===== src/rtl/codma_pkg.sv =====
// Shared types for the CODMA bus arbiter slice.
package codma_pkg;

    localparam int CODMA_N_REQ  = 4;
    localparam int CODMA_ADDR_W = 32;
    localparam int CODMA_DATA_W = 32;

    typedef enum logic [0:0] {
        IDLE  = 1'b0,
        ISSUE = 1'b1
    } arb_state_e;

    typedef logic [$clog2(CODMA_N_REQ)-1:0] req_id_t;

    typedef struct packed {
        logic                    read;
        logic                    write;
        logic [CODMA_ADDR_W-1:0] addr;
        logic [CODMA_DATA_W-1:0] wdata;
    } bus_req_t;

endpackage


===== src/rtl/codma_id_fifo.sv =====
// In-order FIFO of requester IDs for outstanding bus reads.
module codma_id_fifo #(
    parameter int WIDTH = 2,
    parameter int DEPTH = 4
) (
    input  logic             clk,
    input  logic             rst,
    input  logic             push,
    input  logic [WIDTH-1:0] din,
    input  logic             pop,
    output logic [WIDTH-1:0] head,
    output logic             full,
    output logic             empty
);

    localparam int PW = (DEPTH > 1) ? $clog2(DEPTH) : 1;

    logic [WIDTH-1:0] mem [DEPTH];
    logic [PW-1:0]    wr_ptr;
    logic [PW-1:0]    rd_ptr;
    logic [PW:0]      count;
    logic             do_push;
    logic             do_pop;

    assign full    = (count == (PW+1)'(DEPTH));
    assign empty   = (count == '0);
    assign do_pop  = pop && !empty;
    // a full FIFO can still accept when the head leaves in the same cycle
    assign do_push = push && (!full || do_pop);
    assign head    = mem[rd_ptr];

    always_ff @(posedge clk) begin
        if (do_push) mem[wr_ptr] <= din;
    end

    always_ff @(posedge clk or posedge rst) begin
        if (rst) begin
            wr_ptr <= '0;
            rd_ptr <= '0;
            count  <= '0;
        end else begin
            if (do_push)
                wr_ptr <= (wr_ptr == PW'(DEPTH-1)) ? '0 : wr_ptr + 1'b1;
            if (do_pop)
                rd_ptr <= (rd_ptr == PW'(DEPTH-1)) ? '0 : rd_ptr + 1'b1;
            case ({do_push, do_pop})
                2'b10:   count <= count + 1'b1;
                2'b01:   count <= count - 1'b1;
                default: ;
            endcase
        end
    end

endmodule


===== src/rtl/codma_bus_arbiter.sv =====
// Round-robin arbiter for the CODMA bus master port with in-order read return.
// Define CODMA_ARB_WATCHDOG_EN to add the grant watchdog and timeout_o.
module codma_bus_arbiter
    import codma_pkg::*;
#(
    parameter int N_REQ     = 4,
    parameter int ADDR_W    = 32,
    parameter int DATA_W    = 32,
    parameter int MAX_OUTST = 4
`ifdef CODMA_ARB_WATCHDOG_EN
    , parameter int WDOG_LIMIT = 255
`endif
) (
    input  logic                clk_i,
    input  logic                reset_i,
    input  logic [N_REQ-1:0]    req_read_i,
    input  logic [N_REQ-1:0]    req_write_i,
    input  logic [N_REQ*ADDR_W-1:0] req_addr_i,
    input  logic [N_REQ*DATA_W-1:0] req_wdata_i,
    output logic [N_REQ-1:0]    req_grant_o,
    output logic [N_REQ-1:0]    req_rvalid_o,
    output logic [DATA_W-1:0]   req_rdata_o,
    output logic                bus_read_o,
    output logic                bus_write_o,
    output logic [ADDR_W-1:0]   bus_addr_o,
    output logic [DATA_W-1:0]   bus_wdata_o,
    input  logic                bus_grant_i,
    input  logic                bus_rvalid_i,
    input  logic [DATA_W-1:0]   bus_rdata_i,
    output logic                proto_err_o
`ifdef CODMA_ARB_WATCHDOG_EN
    , output logic              timeout_o
`endif
);

    localparam int ID_W = (N_REQ > 1) ? $clog2(N_REQ) : 1;
    localparam logic [0:0] ST_IDLE  = IDLE;
    localparam logic [0:0] ST_ISSUE = ISSUE;

    logic [0:0]       state;
    logic [ID_W-1:0]  id;
    logic [ID_W-1:0]  rr_ptr;
    logic [ID_W-1:0]  pick;
    logic [N_REQ-1:0] elig;
    logic             any;
    logic             granted;
    logic             push;
    logic             pop;
    logic [ID_W-1:0]  head;
    logic             full;
    logic             empty;

    function automatic logic [ID_W-1:0] rr_pick(
        input logic [N_REQ-1:0] e,
        input logic [ID_W-1:0]  p
    );
        logic [ID_W-1:0] w;
        logic            found;
        int              idx;
        w     = '0;
        found = 1'b0;
        for (int i = 0; i < N_REQ; i++) begin
            idx = (int'(p) + i) % N_REQ;
            if (!found && e[idx]) begin
                w     = ID_W'(idx);
                found = 1'b1;
            end
        end
        return w;
    endfunction

    // a read+write request is treated as a read, so it must wait for FIFO room
    assign elig    = (req_write_i & ~req_read_i)
                   | (req_read_i & {N_REQ{~full}});
    assign any     = |elig;
    assign pick    = rr_pick(elig, rr_ptr);
    assign granted = (state == ST_ISSUE) && bus_grant_i;
    assign push    = granted && bus_read_o;
    assign pop     = bus_rvalid_i && !empty;

    always_comb begin
        req_grant_o  = '0;
        req_rvalid_o = '0;
        req_rdata_o  = '0;
        if (granted) req_grant_o[id] = 1'b1;
        if (pop) begin
            req_rvalid_o[head] = 1'b1;
            req_rdata_o        = bus_rdata_i;
        end
    end

    codma_id_fifo #(
        .WIDTH (ID_W),
        .DEPTH (MAX_OUTST)
    ) u_id_fifo (
        .clk   (clk_i),
        .rst   (reset_i),
        .push  (push),
        .din   (id),
        .pop   (pop),
        .head  (head),
        .full  (full),
        .empty (empty)
    );

    always_ff @(posedge clk_i or posedge reset_i) begin
        if (reset_i) begin
            state       <= ST_IDLE;
            id          <= '0;
            rr_ptr      <= '0;
            bus_read_o  <= 1'b0;
            bus_write_o <= 1'b0;
            bus_addr_o  <= '0;
            bus_wdata_o <= '0;
            proto_err_o <= 1'b0;
        end else begin
            if ((bus_rvalid_i && empty) || (bus_grant_i && state == ST_IDLE))
                proto_err_o <= 1'b1;
            case (state)
                ST_IDLE: begin
                    if (any) begin
                        id          <= pick;
                        bus_read_o  <= req_read_i[pick];
                        bus_write_o <= req_write_i[pick] & ~req_read_i[pick];
                        bus_addr_o  <= req_addr_i[pick*ADDR_W +: ADDR_W];
                        bus_wdata_o <= req_wdata_i[pick*DATA_W +: DATA_W];
                        state       <= ST_ISSUE;
                        if (req_read_i[pick] && req_write_i[pick])
                            proto_err_o <= 1'b1;
                    end
                end
                ST_ISSUE: begin
                    if (bus_grant_i) begin
                        rr_ptr      <= (id == ID_W'(N_REQ-1)) ? '0 : id + 1'b1;
                        bus_read_o  <= 1'b0;
                        bus_write_o <= 1'b0;
                        state       <= ST_IDLE;
                    end
                end
                default: state <= ST_IDLE;
            endcase
        end
    end

`ifdef CODMA_ARB_WATCHDOG_EN
    logic [15:0] wdog_cnt;
    logic        timeout_r;
    logic        wdog_hit;

    // the count equals completed ungranted ISSUE cycles, so +1 is the current one
    assign wdog_hit  = (state == ST_ISSUE) && (int'(wdog_cnt) + 1 >= WDOG_LIMIT);
    assign timeout_o = timeout_r | wdog_hit;

    always_ff @(posedge clk_i or posedge reset_i) begin
        if (reset_i) begin
            wdog_cnt  <= '0;
            timeout_r <= 1'b0;
        end else begin
            if (state == ST_IDLE && any)
                wdog_cnt <= '0;
            else if (state == ST_ISSUE && !bus_grant_i && wdog_cnt != 16'hFFFF)
                wdog_cnt <= wdog_cnt + 1'b1;
            if (wdog_hit) timeout_r <= 1'b1;
        end
    end
`endif

endmodule

===== config.mk =====
export PLATFORM = ihp-sg13g2
export DESIGN_NAME = codma_bus_arbiter
export DESIGN_NICKNAME = d
export VERILOG_FILES = /design/src/rtl/codma_pkg.sv /design/src/rtl/codma_id_fifo.sv /design/src/rtl/codma_bus_arbiter.sv
export SDC_FILE = /design/constraint.sdc
export NUM_CORES = 1
export LEC_CHECK = 0
export BUFFER_PORTS_ARGS = -buffer_cell sg13g2_buf_4
export CAP_MARGIN = 20
export CORE_MARGIN = 20
export CORE_UTILIZATION = 43
export DETAILED_ROUTE_END_ITERATION = 8
export PLACE_DENSITY = 0.78
export SYNTH_ARGS = -nofsm -noshare
export SYNTH_HDL_FRONTEND = slang
export SYNTH_SLANG_ARGS = --single-unit

===== constraint.sdc =====
create_clock -name clk_i -period 2.2 [get_ports clk_i]
set_input_delay 0.11 -clock clk_i [delete_from_list [all_inputs] [get_ports clk_i]]
set_output_delay 0.11 -clock clk_i [all_outputs]
set_load 0.02 [all_outputs]

===== ihp-sg13g2_excerpts/config.mk =====
# Excerpt of ihp-sg13g2/config.mk
# The design's config.mk overrides what is set with ?=.
export DONT_USE_CELLS += \
sg13g2_lgcp_1 \
sg13g2_sighold \
sg13g2_slgcp_1 \
sg13g2_dfrbp_2
export CORE_MARGIN ?= 17.5
export PLACE_DENSITY ?= 0.65
export MIN_ROUTING_LAYER    ?= Metal2
export MAX_ROUTING_LAYER    ?= Metal5

===== ihp-sg13g2_excerpts/tech.lef =====
# Excerpt of ihp-sg13g2/lef/sg13g2_tech.lef
LAYER Metal2
  TYPE ROUTING ;
  DIRECTION VERTICAL ;
  PITCH 0.48 ;
  WIDTH 0.20 ;
END Metal2
LAYER Metal3
  TYPE ROUTING ;
  DIRECTION HORIZONTAL ;
  PITCH 0.42 ;
  WIDTH 0.20 ;
END Metal3
LAYER Metal4
  TYPE ROUTING ;
  DIRECTION VERTICAL ;
  PITCH 0.48 ;
  WIDTH 0.20 ;
END Metal4
LAYER Metal5
  TYPE ROUTING ;
  DIRECTION HORIZONTAL ;
  PITCH 0.42 ;
  WIDTH 0.20 ;
END Metal5
# Excerpt of ihp-sg13g2/lef/sg13g2_stdcell.lef
SITE CoreSite
  CLASS CORE ;
  SIZE 0.48 BY 3.78 ;
END CoreSite

===== ihp-sg13g2_excerpts/setRC.tcl =====
# Excerpt of ihp-sg13g2/setRC.tcl
# Resistance in kohm and capacitance in pF, per um of wire. Final timing uses extracted values instead.
set_layer_rc -layer Metal2 -resistance 2.53519E-03 -capacitance 1.69121E-04
set_layer_rc -layer Metal3 -resistance 1.54329E-03 -capacitance 1.82832E-04
set_layer_rc -layer Metal4 -resistance 6.31424E-04 -capacitance 1.66454E-04
set_layer_rc -layer Metal5 -resistance 6.84051E-04 -capacitance 8.57431E-05
set_wire_rc -signal -resistance 2.07259E-03 -capacitance 1.73072E-04
set_wire_rc -clock -resistance 2.48603E-03 -capacitance 1.44812E-04

===== ihp-sg13g2_excerpts/cells.lib =====
/* An excerpt, not the whole library; the values are those that the flow read. Cells: for some kinds
   of gate, the type with the most instances after synthesis of the first run. It also covers part
   of the worst setup path after layout of the first run. Delay tables are given for some arcs of
   that path, cut to the rows and columns near its slews and loads. Where several tables fit an
   arc's edges, the slowest sets its delay; tables that set no delay on this path are left out.
   Further tables are examples, with their first few index points only. Other cells, attributes and
   tables are omitted. */
/* ihp-sg13g2/lib/sg13g2_stdcell_typ_1p20V_25C.lib */
library (sg13g2_stdcell_typ_1p20V_25C) {
  delay_model : table_lookup;
  capacitive_load_unit (1,pf);
  leakage_power_unit : "1pW";
  time_unit : "1ns";
  voltage_unit : "1V";
  input_threshold_pct_fall : 50;
  input_threshold_pct_rise : 50;
  nom_temperature : 25;
  nom_voltage : 1.2;
  output_threshold_pct_fall : 50;
  output_threshold_pct_rise : 50;
  slew_lower_threshold_pct_fall : 20;
  slew_lower_threshold_pct_rise : 20;
  slew_upper_threshold_pct_fall : 80;
  slew_upper_threshold_pct_rise : 80;
  operating_conditions (sg13g2_stdcell_typ_1p20V_25C) {
    process : 1;
    temperature : 25;
    voltage : 1.2;
  }
  lu_table_template (TIMING_DELAY_7x7ds1) {
    variable_1 : input_net_transition;
    variable_2 : total_output_net_capacitance;
  }
  power_lut_template (passive_POWER_7x1ds1) {
    variable_1 : input_transition_time;
  }
  cell (sg13g2_a221oi_1) {
    area : 14.5152;
    pin (Y) {
      direction : "output";
      function : "!((A1*A2)+(B1*B2)+C1)";
      max_capacitance : 0.3;
      timing () {
        related_pin : "B1";
        timing_sense : negative_unate;
        timing_type : combinational;
        when : "(A1 * !A2 * B2 * !C1)";
        cell_rise (TIMING_DELAY_7x7ds1) {
          index_1 ("0.0186, 0.0966");
          index_2 ("0.001, 0.0234");
          values ( \
            "0.0954356, 0.296232", \
            "0.122105, 0.32595" \
          );
        }
      }
      timing () {
        related_pin : "C1";
        timing_sense : negative_unate;
        timing_type : combinational;
        when : "(A1 * !A2 * !B1 * !B2)";
        cell_fall (TIMING_DELAY_7x7ds1) {
          index_1 ("0.0186, 0.0966, 0.174");
          index_2 ("0.001, 0.0234");
          values ( \
            "0.0250417, 0.0765425", \
            "0.0502378, 0.123184", \
            "0.0638506, 0.158274" \
          );
        }
      }
    }
    pin (A1) {
      direction : "input";
      capacitance : 0.00296655;
    }
    pin (A2) {
      direction : "input";
      capacitance : 0.00300247;
    }
    pin (B1) {
      direction : "input";
      capacitance : 0.00292453;
    }
    pin (B2) {
      direction : "input";
      capacitance : 0.00302059;
    }
    pin (C1) {
      direction : "input";
      capacitance : 0.0028559;
    }
  }
  cell (sg13g2_a22oi_1) {
    area : 10.8486;
    cell_leakage_power : 138.865;
    pin (Y) {
      direction : "output";
      function : "!((A1*A2)+(B1*B2))";
      max_capacitance : 0.3;
    }
    pin (A1) {
      direction : "input";
      capacitance : 0.00310361;
    }
    pin (A2) {
      direction : "input";
      capacitance : 0.00309569;
    }
    pin (B1) {
      direction : "input";
      capacitance : 0.00303787;
    }
    pin (B2) {
      direction : "input";
      capacitance : 0.00301539;
    }
  }
  cell (sg13g2_and2_1) {
    area : 9.072;
    cell_leakage_power : 137.61;
    pin (X) {
      direction : "output";
      function : "(A*B)";
      max_capacitance : 0.3;
    }
    pin (A) {
      direction : "input";
      capacitance : 0.00254256;
    }
    pin (B) {
      direction : "input";
      capacitance : 0.00253612;
    }
  }
  cell (sg13g2_buf_4) {
    area : 14.5152;
    pin (X) {
      direction : "output";
      function : "A";
      max_capacitance : 1.2;
      timing () {
        related_pin : "A";
        timing_sense : positive_unate;
        timing_type : combinational;
        cell_rise (TIMING_DELAY_7x7ds1) {
          index_1 ("0.174, 0.3294, 0.6408");
          index_2 ("0.001, 0.0936");
          values ( \
            "0.142069, 0.221334", \
            "0.186016, 0.270647", \
            "0.250398, 0.343617" \
          );
        }
      }
    }
    pin (A) {
      direction : "input";
      capacitance : 0.00370215;
    }
  }
  cell (sg13g2_dfrbpq_1) {
    area : 48.9888;
    cell_leakage_power : 510.516;
    pin (Q) {
      direction : "output";
      function : "IQ";
      max_capacitance : 0.3;
      timing () {
        related_pin : "CLK";
        timing_sense : non_unate;
        timing_type : rising_edge;
        cell_fall (TIMING_DELAY_7x7ds1) {
          index_1 ("0.0186, 0.0966");
          index_2 ("0.0234, 0.039");
          values ( \
            "0.209118, 0.243731", \
            "0.246853, 0.281603" \
          );
        }
      }
    }
    pin (CLK) {
      direction : "input";
      capacitance : 0.00276968;
      internal_power () {
        rise_power (passive_POWER_7x1ds1) {
          index_1 ("0.0186, 0.0966");
          values ( \
            "0.0110468, 0.0106605" \
          );
        }
      }
    }
    pin (D) {
      direction : "input";
      capacitance : 0.00141962;
    }
    pin (RESET_B) {
      direction : "input";
      capacitance : 0.00508666;
    }
    ff (IQ,IQN) {
      clear : "RESET_B'";
      clocked_on : "CLK";
      next_state : "D";
    }
  }
  cell (sg13g2_o21ai_1) {
    area : 9.072;
    pin (Y) {
      direction : "output";
      function : "!((A1+A2)*B1)";
      max_capacitance : 0.3;
      timing () {
        related_pin : "A1";
        timing_sense : negative_unate;
        timing_type : combinational;
        cell_rise (TIMING_DELAY_7x7ds1) {
          index_1 ("0.0186, 0.0966");
          index_2 ("0.001, 0.0234, 0.039");
          values ( \
            "0.0668415, 0.223627, 0.330984", \
            "0.0953483, 0.256032, 0.363672" \
          );
        }
      }
      timing () {
        related_pin : "A2";
        timing_sense : negative_unate;
        timing_type : combinational;
        cell_rise (TIMING_DELAY_7x7ds1) {
          index_1 ("0.0186, 0.0966, 0.174, 0.3294");
          index_2 ("0.001, 0.0234, 0.039");
          values ( \
            "0.0584838, 0.216364, 0.323736", \
            "0.0878974, 0.251992, 0.359716", \
            "0.108542, 0.286795, 0.394957", \
            "0.138326, 0.351492, 0.466028" \
          );
        }
      }
    }
    pin (A1) {
      direction : "input";
      capacitance : 0.00337155;
    }
    pin (A2) {
      direction : "input";
      capacitance : 0.0033406;
    }
    pin (B1) {
      direction : "input";
      capacitance : 0.00320963;
    }
  }
  cell (sg13g2_or2_1) {
    area : 9.072;
    pin (X) {
      direction : "output";
      function : "(A+B)";
      max_capacitance : 0.3;
      timing () {
        related_pin : "A";
        timing_sense : positive_unate;
        timing_type : combinational;
        cell_fall (TIMING_DELAY_7x7ds1) {
          index_1 ("0.0966, 0.174");
          index_2 ("0.001, 0.0234");
          values ( \
            "0.122088, 0.187558", \
            "0.142595, 0.209748" \
          );
        }
      }
    }
    pin (A) {
      direction : "input";
      capacitance : 0.00246875;
    }
    pin (B) {
      direction : "input";
      capacitance : 0.00229712;
    }
  }
}

Use of the excerpt's cells after synthesis of the first run
Cells by type: and2_1 (number 170, area of all instances 1542.2 µm²); a22oi_1 (number 130, area of all instances 1410.3 µm²); dfrbpq_1 (number 87, area of all instances 4262.0 µm²); a221oi_1 (number 70, area of all instances 1016.1 µm²); o21ai_1 (number 14, area of all instances 127.0 µm²); buf_4 (number 7, area of all instances 101.6 µm²); or2_1 (number 7, area of all instances 63.5 µm²); types not in the excerpt (24) (number 227, area of all instances 2121.0 µm²); total (number 712, area of all instances 10643.8 µm²).

Worst setup path after layout of the first run, arc by arc
With extracted wires. A load is pins plus wire; the timer also models wire resistance, so a delay can differ from the table's value at that load.

Kind: flip-flop to flip-flop. Launch clock arrival: 0.2904 ns.

Arcs: dfrbpq_1 (pins CLK->Q, edges rise->fall, input wire delay 0.0000 ns, input slew 0.0280 ns, fanout 8, load capacitance 0.0368 pF, cell delay 0.2432 ns); or2_1 (pins A->X, edges fall->fall, input wire delay 0.0002 ns, input slew 0.1177 ns, fanout 4, load capacitance 0.0172 pF, cell delay 0.1753 ns); o21ai_1 (pins A1->Y, edges fall->rise, input wire delay 0.0001 ns, input slew 0.0703 ns, fanout 4, load capacitance 0.0145 pF, cell delay 0.1819 ns); a221oi_1 (pins C1->Y, edges rise->fall, input wire delay 0.0001 ns, input slew 0.1734 ns, fanout 2, load capacitance 0.0080 pF, cell delay 0.0933 ns); o21ai_1 (pins A2->Y, edges fall->rise, input wire delay 0.0001 ns, input slew 0.1044 ns, fanout 4, load capacitance 0.0234 pF, cell delay 0.2551 ns); buf_4 (pins A->X, edges rise->rise, input wire delay 0.0002 ns, input slew 0.2566 ns, fanout 8, load capacitance 0.0522 pF, cell delay 0.2102 ns); buf_2 (pins A->X, edges rise->rise, input wire delay 0.0015 ns, input slew 0.0739 ns, fanout 6, load capacitance 0.0323 pF, cell delay 0.1308 ns); buf_2 (pins A->X, edges rise->rise, input wire delay 0.0007 ns, input slew 0.0758 ns, fanout 2, load capacitance 0.0067 pF, cell delay 0.0923 ns); buf_1 (pins A->X, edges rise->rise, input wire delay 0.0000 ns, input slew 0.0277 ns, fanout 8, load capacitance 0.0357 pF, cell delay 0.1535 ns); buf_1 (pins A->X, edges rise->rise, input wire delay 0.0004 ns, input slew 0.1510 ns, fanout 1, load capacitance 0.0036 pF, cell delay 0.1054 ns); a22oi_1 (pins A2->Y, edges rise->fall, input wire delay 0.0000 ns, input slew 0.0298 ns, fanout 1, load capacitance 0.0077 pF, cell delay 0.0814 ns); a221oi_1 (pins B1->Y, edges fall->rise, input wire delay 0.0001 ns, input slew 0.0870 ns, fanout 1, load capacitance 0.0023 pF, cell delay 0.1302 ns).

Data arrival time: 2.1464 ns. Required time: 2.3557 ns. Setup slack: 0.2093 ns.

==> summary.txt, run 1 <==
number of synthesized register bits: 87
FP Rows: 40
sequential area share after synthesis: 40.0%
Final Hold Viols: 0
total track usage: 13.1%
drt pass-1 iters: 4
num tapcells: 0
Switch Pwr: 2.87 mW
Initial Utilization: 44.9%
clk_skew: 0.00453 ns
max-fanout violation count: 1
die span in x: 197 um
Post-CTS Setup Repair Bufs: 0
hold_buf cts: 0
Resized Gates After CTS: 0
status: finished with violations
maximum vdd drop: 11.0 mV
DP HPWL: 33,900 um
Net count, final: 1,490
Reg clk slew, reported paths: 0.03 ns
remaining antenna violation count after routing: 0
Synth Warn #: 1
synthesized instance count: 712
Layout area overhead: 65.5%
fraction of layout cells with a size suffix above 1: 37.1%
CTS tree: done
crit path time final: 1.99 ns
Die ar.: 39,000 um^2
initial drt markers: 453
Buffers on Ports: 406
most common cell after layout, fill and taps aside: buf_4
CTS sink count: 87
RSZ-0062 raised after global routing: false
GRT overflow: 0
Top Metal Used: Metal4
mean area per synthesized cell: 15.0 um^2
Critical Path RT: 2.36 ns
Slew Limit Fails: 0
GP Congestion: 0.666
Metal2 Wirelength: 18,700 um
clk buf depth: 2
drt drc: 0
core outline area: 23,700 um^2
vias in the first global route: 7,577
io pins: 407
CTS Buf Count: 17
Clk Latency, worst-skew pair: 0.29 ns
dpl ws: 0.235 ns
Comb pwr share: 44.0%
Mapped Area: 10,600 um^2
vias per inst: 5.95
switching share of power: 31.8%
first-pass GRT wire length: 57,000 um
Setup WS post-layout: 0.209 ns
setup violators final: 0
WL Metal3: 19,200 um
Worst Path Arrival: 2.15 ns
most frequent cells in the layout: buf_4 (409), and2_1 (170), a22oi_1 (130), buf_1 (108), dfrbpq_1 (87)
P_int: 6.15 mW
vias: 7,118
Tot Pwr: 9.02 mW
clock root buffer: buf_8
largest net degree at the start of global routing: 17
critical path launch point type: flip-flop
antenna violations before repair: 0
setup_tns: 0 ns
Wirelength per Cell: 32.6 um
WL Metal4: 1180 um
Die Y: 197 um
WS Path Type: reg2reg
Netlist cell types: 31
relative slew slack: 86.1%
kind of end point of the critical path: flip-flop
sequential power share: 38.2%
crit-path max FO: 8
failing checks: fanout limit
Hold Path Class: in2reg
WL final: 39,000 um
Leakage Power: 548 nW
H-tree Lvls: 4
antenna cell count: 0
Finished Layout Cells: 1,197
Final Cycle Share: 90.5%
Pwr Density: 512 nW/um^2
Slew @ Worst Pin: 0.347 ns
max_cap viols: 0
fmax: 0.502 GHz
Clock power frac: 17.7%
dpl cells: 1,171
per-layer routing:
metal / track usage, % / up-vias
Metal5: 0 / -
Metal4: 0.0913 / 0
Metal3: 22.7 / 188
Metal2: 30.5 / 3283
Metal1: - / 3647
power groups by stage:
stage | Combinational, mW | Clock, mW | Sequential [mW]
floorplan | 1.92 | 0 | 3.66
global placement | 3.90 | 0 | 3.45
CTS | 3.96 | 1.62 | 3.45
global route | 4.28 | 1.67 | 3.51
detailed placement | 3.95 | 0 | 3.46
finish | 3.97 | 1.60 | 3.45
metrics by stage:
stage,instance area (um^2),hold slack (ns),utilization (%)
floorplan,10700,0.262,-
global placement,16800,0.274,70.9
detailed placement,16800,0.280,70.9
CTS,17600,0.0250,74.3
global route,17600,0.0300,74.3
finish,17600,0.0412,74.3
final cells by class:
type | instances | area (um^2)
fill | 1135 | 6110
clock buffer | 17 | 749
sequential | 87 | 4260
clock inverter | 9 | 49.0
tie | 8 | 58.1
timing repair buffer | 532 | 6910
inverter | 10 | 54.4
multi-input combinational | 534 | 5540
flip-flops by register name, summed over array words and instances (netlist names):
register and flops:
bus_addr_o 32, u_id_fifo.count 3, state 1, bus_write_o 1, id 2, bus_read_o 1
u_id_fifo.wr_ptr 2, u_id_fifo.mem 8, rr_ptr 2, proto_err_o 1, u_id_fifo.rd_ptr 2, bus_wdata_o 32
cell usage after synthesis:
master	count	area, um^2
and2_1	170	1540
a22oi_1	130	1410
dfrbpq_1	87	4260
nor2_1	72	523
a221oi_1	70	1020
buf_1	50	363
buf_2	15	136
nand2_1	15	109
o21ai_1	14	127
inv_1	10	54.4
nor2b_1	9	81.6
buf_8	8	189
nor3_1	8	72.6
buf_4	7	102
or2_1	7	63.5
a21oi_1	6	54.4
mux2_1	6	109
and3_1	4	50.8
xor2_1	4	58.1
a21o_1	3	38.1
mux4_1	3	114
nand3_1	3	27.2
and4_1	2	29.0
xnor2_1	2	29.0
nand2_2	1	10.9
nand2b_1	1	9.07
nand3b_1	1	12.7
nand4_1	1	10.9
nor2_2	1	10.9
nor4_2	1	21.8
tiehi	1	7.26
cell families after synthesis:
group | synth area share, %
and+or+nand+nor | 24.2
AOI/OAI and AO/OA | 24.9
buffers and inverters | 7.93
DFF | 40.0
muxes | 2.10
xor gates and xnor gates | 0.818
other | 0.0682
critical path: stages, from the launching register on:
cell	delay (ns)
dfrbpq_1	0.24
or2_1	0.18
o21ai_1	0.18
a221oi_1	0.09
o21ai_1	0.26
buf_4	0.21
buf_2	0.13
buf_2	0.09
buf_1	0.15
buf_1	0.11
a22oi_1	0.08
a221oi_1	0.13
path summary, 6_finish.rpt:
kind	startpoint	endpoint	slack, ns	depth (start not counted)
min in group asynchronous	reset_i	bus_wdata_o[1]$_DFFE_PP0P_	0.16	2
min	req_addr_i[60]	bus_addr_o[28]$_DFFE_PP0P_	0.04	3
max reg2reg	u_id_fifo.count[0]$_DFFE_PP0P_	bus_wdata_o[30]$_DFFE_PP0P_	0.21	11
max in group asynchronous	reset_i	bus_wdata_o[24]$_DFFE_PP0P_	1.49	4
max	u_id_fifo.count[0]$_DFFE_PP0P_	bus_wdata_o[30]$_DFFE_PP0P_	0.21	11
min reg2reg	u_id_fifo.mem[3][0]$_DFFE_PP_	u_id_fifo.mem[3][0]$_DFFE_PP_	0.29	2
Power figures use the tool's default switching activity.
==> run 2: changes to the inputs <==
Settings changed: PLACE_DENSITY 0.78 to 0.79, SYNTH_HIERARCHICAL set to 1.
==> run 2 against run 1 <==
  * The flow still finishes with violations (fanout limit)
  * Sequential power rose by 1%
  * Flip-flop and latch count is the same
  * Core utilization fell by 0.85 points
  * Sequential share of layout area is 0.82 points higher
  * Die area fell by 3.2%
  * Global-route usage fell by 1.5 points
  * Non-clock buffer count decreased by 58
  * Final cell count is 26% lower
  * Largest power group unchanged
==> summary.txt, run 2 <==
Final Cycle Share: 93.7% (was 90.5%)
Finished Layout Cells: 891 (was 1,197)
largest net degree at the start of global routing: 17 (unchanged)
initial drt markers: 199 (was 453)
clock root buffer: buf_8 (unchanged)
Wirelength per Cell: 37.6 um (was 32.6 um)
num tapcells: 0 (unchanged)
FF-to-FF End: bus_wdata_o[29]$_DFFE_PP0P_ (was bus_wdata_o[30]$_DFFE_PP0P_)
antenna violations before repair: 0 (unchanged)
top_reg_cell synth: dfrbpq_1 (unchanged)
core outline area: 23,200 um^2 (was 23,700 um^2)
Layout area overhead: 66.9% (was 65.5%)
Mapped Area: 10,200 um^2 (was 10,600 um^2)
setup_tns: 0 ns (unchanged)
Worst setup endpoint: bus_wdata_o[29]$_DFFE_PP0P_ (was bus_wdata_o[30]$_DFFE_PP0P_)
kind of end point of the critical path: flip-flop (unchanged)
dpl cells: 864 (was 1,171)
Slew @ Worst Pin: 0.292 ns (was 0.347 ns)
CTS Buf Count: 17 (unchanged)
GP Congestion: 0.689 (was 0.666)
mean area per synthesized cell: 24.2 um^2 (was 15.0 um^2)
clk buf depth: 2 (unchanged)
CTS tree: done (unchanged)
first-pass GRT wire length: 47,000 um (was 57,000 um)
vias: 5,095 (was 7,118)
fraction of layout cells with a size suffix above 1: 50.3% (was 37.1%)
Critical Path Source: rr_ptr[0]$_DFFE_PP0P_ (was u_id_fifo.count[0]$_DFFE_PP0P_)
remaining antenna violation count after routing: 0 (unchanged)
Synth top area share: 41.7% (was 40.0%)
Net count, final: 1,184 (was 1,490)
Tot Pwr: 10.1 mW (was 9.02 mW)
Die Y: 194 um (was 197 um)
max-fanout violation count: 1 (unchanged)
Critical Path RT: 2.37 ns (was 2.36 ns)
DP HPWL: 29,900 um (was 33,900 um)
CP peak stage delay: 0.30 ns (was 0.26 ns)
RSZ-0062 raised after global routing: false (unchanged)
max_cap viols: 0 (unchanged)
Reg clk slew, reported paths: 0.03 ns (about the same)
crit path max-delay cell type: mux4_1 (was o21ai_1)
critical path launch point type: flip-flop (unchanged)
Die ar.: 37,700 um^2 (was 39,000 um^2)
Initial Utilization: 44.0% (was 44.9%)
drt pass-1 iters: 4 (unchanged)
number of synthesized register bits: 87 (unchanged)
sequential area share after synthesis: 41.7% (was 40.0%)
CTS sink count: 87 (unchanged)
crit-path max FO: 8 (unchanged)
post-layout util: 73.4% (was 74.3%)
synthesized instance count: 422 (was 712)
Pwr Density: 593 nW/um^2 (was 512 nW/um^2)
Hold Path Class: in2reg (unchanged)
H-tree Lvls: 4 (unchanged)
Worst Path Arrival: 2.24 ns (was 2.15 ns)
synth top area cells: dfrbpq_1 (42%), mux4_1 (25%), mux2_1 (14%) (was dfrbpq_1 (40%), and2_1 (14%), a22oi_1 (13%))
FP Rows: 40 (unchanged)
fmax: 0.485 GHz (was 0.502 GHz)
status: finished with violations (unchanged)
Resized Gates After CTS: 0 (unchanged)
Synth Warn #: 4 (was 1)
Buffers on Ports: 406 (unchanged)
io pins: 407 (unchanged)
biggest regs: bus_addr_o (32), bus_wdata_o (32), u_id_fifo/mem (8) (was bus_addr_o (32), bus_wdata_o (32), u_id_fifo.mem (8))
setup violators final: 0 (unchanged)
most common cell after layout, fill and taps aside: buf_4 (unchanged)
leading area contributor after synthesis: dfrbpq_1 (unchanged)
most frequent cells in the layout: buf_4 (413), dfrbpq_1 (87), mux2_1 (77), mux4_1 (68), buf_1 (45) (was buf_4 (409), and2_1 (170), a22oi_1 (130), buf_1 (108), dfrbpq_1 (87))
clk_skew: 0.00518 ns (was 0.00453 ns)
Final Hold Viols: 0 (unchanged)
Setup WS post-layout: 0.138 ns (was 0.209 ns)
Leakage Power: 581 nW (was 548 nW)
Clk Latency, worst-skew pair: 0.29 ns (about the same)
drt drc: 0 (unchanged)
CP cell instances: buf_1, nor3_1, a221oi_1, nand2b_1, o21ai_1, a221oi_1, buf_2, buf_8, buf_1, mux4_1, mux2_1 (was or2_1, o21ai_1, a221oi_1, o21ai_1, buf_4, buf_2, buf_2, buf_1, buf_1, a22oi_1, a221oi_1)
Netlist cell types: 32 (was 31)
maximum vdd drop: 8.05 mV (was 11.0 mV)
antenna cell count: 0 (unchanged)
WL final: 33,500 um (was 39,000 um)
most common cell in the synthesized netlist: dfrbpq_1 (was and2_1)
failing checks: fanout limit (unchanged)
GRT overflow: 0 (unchanged)
R2R cell count: 11 (unchanged)
vias per inst: 5.72 (was 5.95)
dpl ws: 0.0509 ns (was 0.235 ns)
r2r startpoint: rr_ptr[0]$_DFFE_PP0P_ (was u_id_fifo.count[0]$_DFFE_PP0P_)
die span in x: 194 um (was 197 um)
most instantiated cells after synthesis: dfrbpq_1 (87), mux2_1 (77), mux4_1 (68) (was and2_1 (170), a22oi_1 (130), dfrbpq_1 (87))
total track usage: 11.6% (was 13.1%)
relative slew slack: 88.3% (was 86.1%)
Slew Limit Fails: 0 (unchanged)
vias in the first global route: 5,745 (was 7,577)
flop2flop setup slack: 0.14 ns (was 0.21 ns)
crit path time final: 2.06 ns (was 1.99 ns)
WS Path Type: reg2reg (unchanged)
-- run 2: changes by cell type after synthesis, moves of 9 or more --
| cell | before | now |
|---|---|---|
| mux4_1 | 3 | 68 |
| buf_1 | 50 | 20 |
| a22oi_1 | 130 | 2 |
| buf_2 | 15 | 6 |
| nor2_1 | 72 | 11 |
| mux2_1 | 6 | 77 |
| a221oi_1 | 70 | 8 |
| and2_1 | 170 | 34 |
-- run 2: metal layers --
layer / routed length (um) / vias to the layer above / GRT usage (%) / part of all wire (%)
Metal5: 1 / - / 0 / 0.0030
Metal4: 606 / 2 / 0.168 / 1.8
Metal3: 16300 / 100 / 20.2 / 49
Metal2: 16600 / 2310 / 26.5 / 50
Metal1: - / 2683 / - / -
-- run 2: final cells by class --
cell class | count | area [um^2]
Clock buffer | 17 | 749
Clock inverter | 9 | 49.0
Fill cell | 933 | 6180
Inverter | 15 | 81.6
Multi-Input combinational cell | 281 | 5320
Sequential cell | 87 | 4260
Tie cell | 8 | 58.1
Timing Repair Buffer | 474 | 6520
-- run 2: stage by stage --
step / hold slack (ns) / instance area, um^2
after global placement: 0.292 / 16200
after global routing: 0.0457 / 17000
after detailed placement: 0.297 / 16200
after floorplan: 0.251 / 10300
final: 0.0600 / 17000
after CTS: 0.0434 / 17000
-- run 2: cells by family (layout without fill, tap and decap cells) --
| kind of cell | after synthesis | after routing | share of synthesized area, % |
|---|---|---|---|
| xor gates and xnor gates | 6 | 6 | 0.852 |
| DFF | 87 | 87 | 41.7 |
| AOI/OAI and AO/OA | 33 | 33 | 3.50 |
| buffers and inverters | 53 | 515 | 6.11 |
| other | 1 | 8 | 0.0710 |
| muxes | 145 | 145 | 39.0 |
| and+or+nand+nor | 97 | 97 | 8.72 |
-- run 2: what timing repair did --
item / CTS / global route
setup endpoints to repair: 0 / 59
hold buffers: 0 / 0
setup buffers: 0 / 1
-- run 2: critical path: cells and delay by family, from the launching register on --
family | cells | cell delay, ns
flip-flops | 1 | 0.27
buffers and inverters | 4 | 0.58
AND/OR/NAND/NOR | 2 | 0.21
multiplexers | 2 | 0.43
AO/OA/AOI/OAI | 3 | 0.44
-- run 2: worst min path at each step --
stage	startpoint	endpoint	slack, ns	cells past startpoint
2_1_floorplan	bus_rvalid_i	proto_err_o$_DFF_PP0_	0.25	2
3_3_place_gp	u_id_fifo/wr_ptr[1]$_DFFE_PP0P_	u_id_fifo/wr_ptr[1]$_DFFE_PP0P_	0.29	1
3_5_place_dp	u_id_fifo/wr_ptr[1]$_DFFE_PP0P_	u_id_fifo/wr_ptr[1]$_DFFE_PP0P_	0.30	1
4_1_cts	bus_rvalid_i	proto_err_o$_DFF_PP0_	0.04	3
5_1_grt	bus_rvalid_i	proto_err_o$_DFF_PP0_	0.05	3
6_report	bus_rvalid_i	proto_err_o$_DFF_PP0_	0.06	3
-- run 2: where the power goes --
group | switching [mW] | internal [mW]
registers | 0.328 | 3.17
logic | 1.90 | 3.12
clock network | 0.499 | 1.10
total | 2.73 | 7.39
==> run 3: changes to the inputs <==
Settings changed: PLACE_DENSITY 0.79 to unset, PLACE_DENSITY_LB_ADDON set to 0.05.
==> run 3 against run 2 <==
  * The run still ends with fanout limit unresolved
  * Sequential share of layout area increased by 0.17 points
  * Worst hold slack lost 0.011 ns
  * Flip-flop and latch count unchanged
  * Die area did not move
  * Sequential power hardly changed
  * Design area shrank 0.69%
  * Core utilization shrank 0.51 points
  * Largest cell class unchanged
==> summary.txt, run 3 (synthesis gave the netlist of run 2 again) <==
Die ar.: 37,700 um^2 (unchanged)
antenna violations before repair: 0 (unchanged)
Post-CTS Setup Repair Bufs: 0 (unchanged)
HP Start: bus_rvalid_i (unchanged)
hold depth: 3 (unchanged)
Resized Gates After CTS: 0 (unchanged)
r2r startpoint: rr_ptr[0]$_DFFE_PP0P_ (unchanged)
critical path launch point type: flip-flop (unchanged)
crit path time final: 2.05 ns (was 2.06 ns)
RSZ-0062 raised after global routing: false (unchanged)
core outline area: 23,200 um^2 (unchanged)
Top Metal Used: Metal4 (was Metal5)
# fillers: 977 (was 933)
WL Metal4: 435 um (was 606 um)
dpl ws: 0.130 ns (was 0.0509 ns)
flop2flop setup slack: 0.15 ns (was 0.14 ns)
H-tree Lvls: 4 (unchanged)
GRT overflow: 0 (unchanged)
Comb pwr share: 48.9% (was 49.6%)
Slew Limit Fails: 0 (unchanged)
most common cell after layout, fill and taps aside: buf_4 (unchanged)
hold_buf cts: 0 (unchanged)
Reg clk slew, reported paths: 0.03 ns (about the same)
vias per inst: 5.64 (was 5.72)
Worst Path Arrival: 2.23 ns (was 2.24 ns)
drt pass-1 iters: 4 (unchanged)
WL final: 33,000 um (was 33,500 um)
io pins: 407 (unchanged)
CTS tree: done (unchanged)
kind of end point of the critical path: flip-flop (unchanged)
Clock power frac: 16.1% (was 15.8%)
GP Congestion: 0.666 (was 0.689)
Critical Path RT: 2.38 ns (was 2.37 ns)
Initial Utilization: 44.0% (unchanged)
setup_tns: 0 ns (unchanged)
clk buf depth: 2 (unchanged)
initial drt markers: 259 (was 199)
remaining antenna violation count after routing: 0 (unchanged)
delay-heaviest family, CP: buffers and inverters (unchanged)
fraction of layout cells with a size suffix above 1: 49.1% (was 50.3%)
setup violators final: 0 (unchanged)
biggest regs: bus_addr_o (32), bus_wdata_o (32), u_id_fifo/mem (8) (unchanged)
P_int: 7.30 mW (was 7.39 mW)
FP Rows: 40 (unchanged)
Setup WS post-layout: 0.149 ns (was 0.138 ns)
Final Cycle Share: 93.2% (was 93.7%)
Leakage Power: 577 nW (was 581 nW)
CTS Buf Count: 17 (unchanged)
relative slew slack: 86.7% (was 88.3%)
Buffers on Ports: 406 (unchanged)
failing checks: fanout limit (unchanged)
Die Y: 194 um (unchanged)
Final Hold Viols: 0 (unchanged)
fmax: 0.488 GHz (was 0.485 GHz)
Net count, final: 1,183 (was 1,184)
switching share of power: 26.9% (about the same)
Pwr Density: 589 nW/um^2 (was 593 nW/um^2)
crit-path max FO: 8 (unchanged)
Clk Latency, worst-skew pair: 0.29 ns (about the same)
CP peak stage delay: 0.29 ns (was 0.30 ns)
DP HPWL: 29,300 um (was 29,900 um)
crit path max-delay cell type: mux4_1 (unchanged)
status: finished with violations (unchanged)
CP cell instances: buf_1, nor3_1, a221oi_1, buf_1, a21oi_1, o21ai_1, a221oi_1, buf_2, buf_1, mux4_1, mux2_1 (was buf_1, nor3_1, a221oi_1, nand2b_1, o21ai_1, a221oi_1, buf_2, buf_8, buf_1, mux4_1, mux2_1)
max-fanout violation count: 1 (unchanged)
clock root buffer: buf_8 (unchanged)
Worst Hold End: proto_err_o$_DFF_PP0_ (unchanged)
clk_skew: 0.00235 ns (was 0.00518 ns)
Layout area overhead: 65.7% (was 66.9%)
vias in the first global route: 5,532 (was 5,745)
maximum vdd drop: 13.1 mV (was 8.05 mV)
most frequent cells in the layout: buf_4 (407), dfrbpq_1 (87), mux2_1 (77), mux4_1 (68), buf_1 (55) (was buf_4 (413), dfrbpq_1 (87), mux2_1 (77), mux4_1 (68), buf_1 (45))
antenna cell count: 0 (unchanged)
first-pass GRT wire length: 46,200 um (was 47,000 um)
R2R cell count: 11 (unchanged)
Metal2 Wirelength: 17,400 um (was 16,600 um)
FF-to-FF End: bus_addr_o[18]$_DFFE_PP0P_ (was bus_wdata_o[29]$_DFFE_PP0P_)
sequential power share: 35.0% (was 34.6%)
drt drc: 0 (unchanged)
total track usage: 11.4% (was 11.6%)
Slew @ Worst Pin: 0.333 ns (was 0.292 ns)
largest net degree at the start of global routing: 17 (unchanged)
max_cap viols: 0 (unchanged)
CTS sink count: 87 (unchanged)
vias: 5,017 (was 5,095)
CP bufs+invs: 4 (unchanged)
post-layout util: 72.9% (was 73.4%)
die span in x: 194 um (unchanged)
WS Path Type: reg2reg (unchanged)
Switch Pwr: 2.68 mW (was 2.73 mW)
Wirelength per Cell: 37.1 um (was 37.6 um)
num tapcells: 0 (unchanged)
Critical Path Most Common Cell: buf_1
WL Metal3: 15,200 um (was 16,300 um)
Hold Path Class: in2reg (unchanged)
## run 3: changes by cell type in the layout (fill, tap and decap cells not counted)
cell / delta
buf_1: +10
buf_2: -1
buf_4: -6
buf_8: -4
## run 3: through the flow
stage	total power, mW	hold slack [ns]	cells	cell area (um^2)
finish	9.98	0.0487	890	16900
CTS	10.1	0.0408	887	16900
floorplan	6.88	0.251	429	10300
detailed placement	8.43	0.313	861	16100
global route	10.4	0.0388	890	16900
global placement	8.33	0.294	861	16100
## run 3: worst max-delay path by stage
| stage | slack, ns | endpoint | startpoint | cells past startpoint |
|---|---|---|---|---|
| final | 0.15 | bus_addr_o[18]$_DFFE_PP0P_ | rr_ptr[0]$_DFFE_PP0P_ | 11 |
| after global routing | 0.03 | bus_addr_o[18]$_DFFE_PP0P_ | u_id_fifo/count[0]$_DFFE_PP0P_ | 12 |
| after CTS | 0.12 | bus_addr_o[18]$_DFFE_PP0P_ | u_id_fifo/count[0]$_DFFE_PP0P_ | 10 |
| after detailed placement | 0.13 | bus_addr_o[18]$_DFFE_PP0P_ | u_id_fifo/count[0]$_DFFE_PP0P_ | 10 |
| after global placement | 0.19 | bus_addr_o[30]$_DFFE_PP0P_ | rr_ptr[0]$_DFFE_PP0P_ | 9 |
| after floorplan | 0.40 | bus_wdata_o[10]$_DFFE_PP0P_ | u_id_fifo/count[1]$_DFFE_PP0P_ | 14 |
## run 3: tightest hold or removal path: cells and delay by family
kind | cells | cell delay [ns]
AO/OA/AOI/OAI | 2 | 0.10
buffers and inverters | 1 | 0.07
## run 3: per-layer routing
metal,track usage (%),up-vias
Metal5,0,-
Metal2,28.4,2277
Metal3,18.3,74
Metal1,-,2666
Metal4,0,0
## run 3: power by group through the flow
stage	sequential [mW]	combinational (mW)	clock (mW)
after floorplan	3.76	3.12	0
after global placement	3.49	4.84	0
after detailed placement	3.51	4.92	0
after CTS	3.50	4.93	1.63
after global routing	3.57	5.16	1.70
final	3.49	4.88	1.61
## run 3: final cells by class
type                            count  area, um^2  area share (%)
Timing Repair Buffer              473        6410            37.8
Clock inverter                      9        49.0           0.289
Multi-Input combinational cell    281        5320            31.4
Tie cell                            8        58.1           0.343
Sequential cell                    87        4260            25.2
Clock buffer                       17         749            4.43
Inverter                           15        81.6           0.482
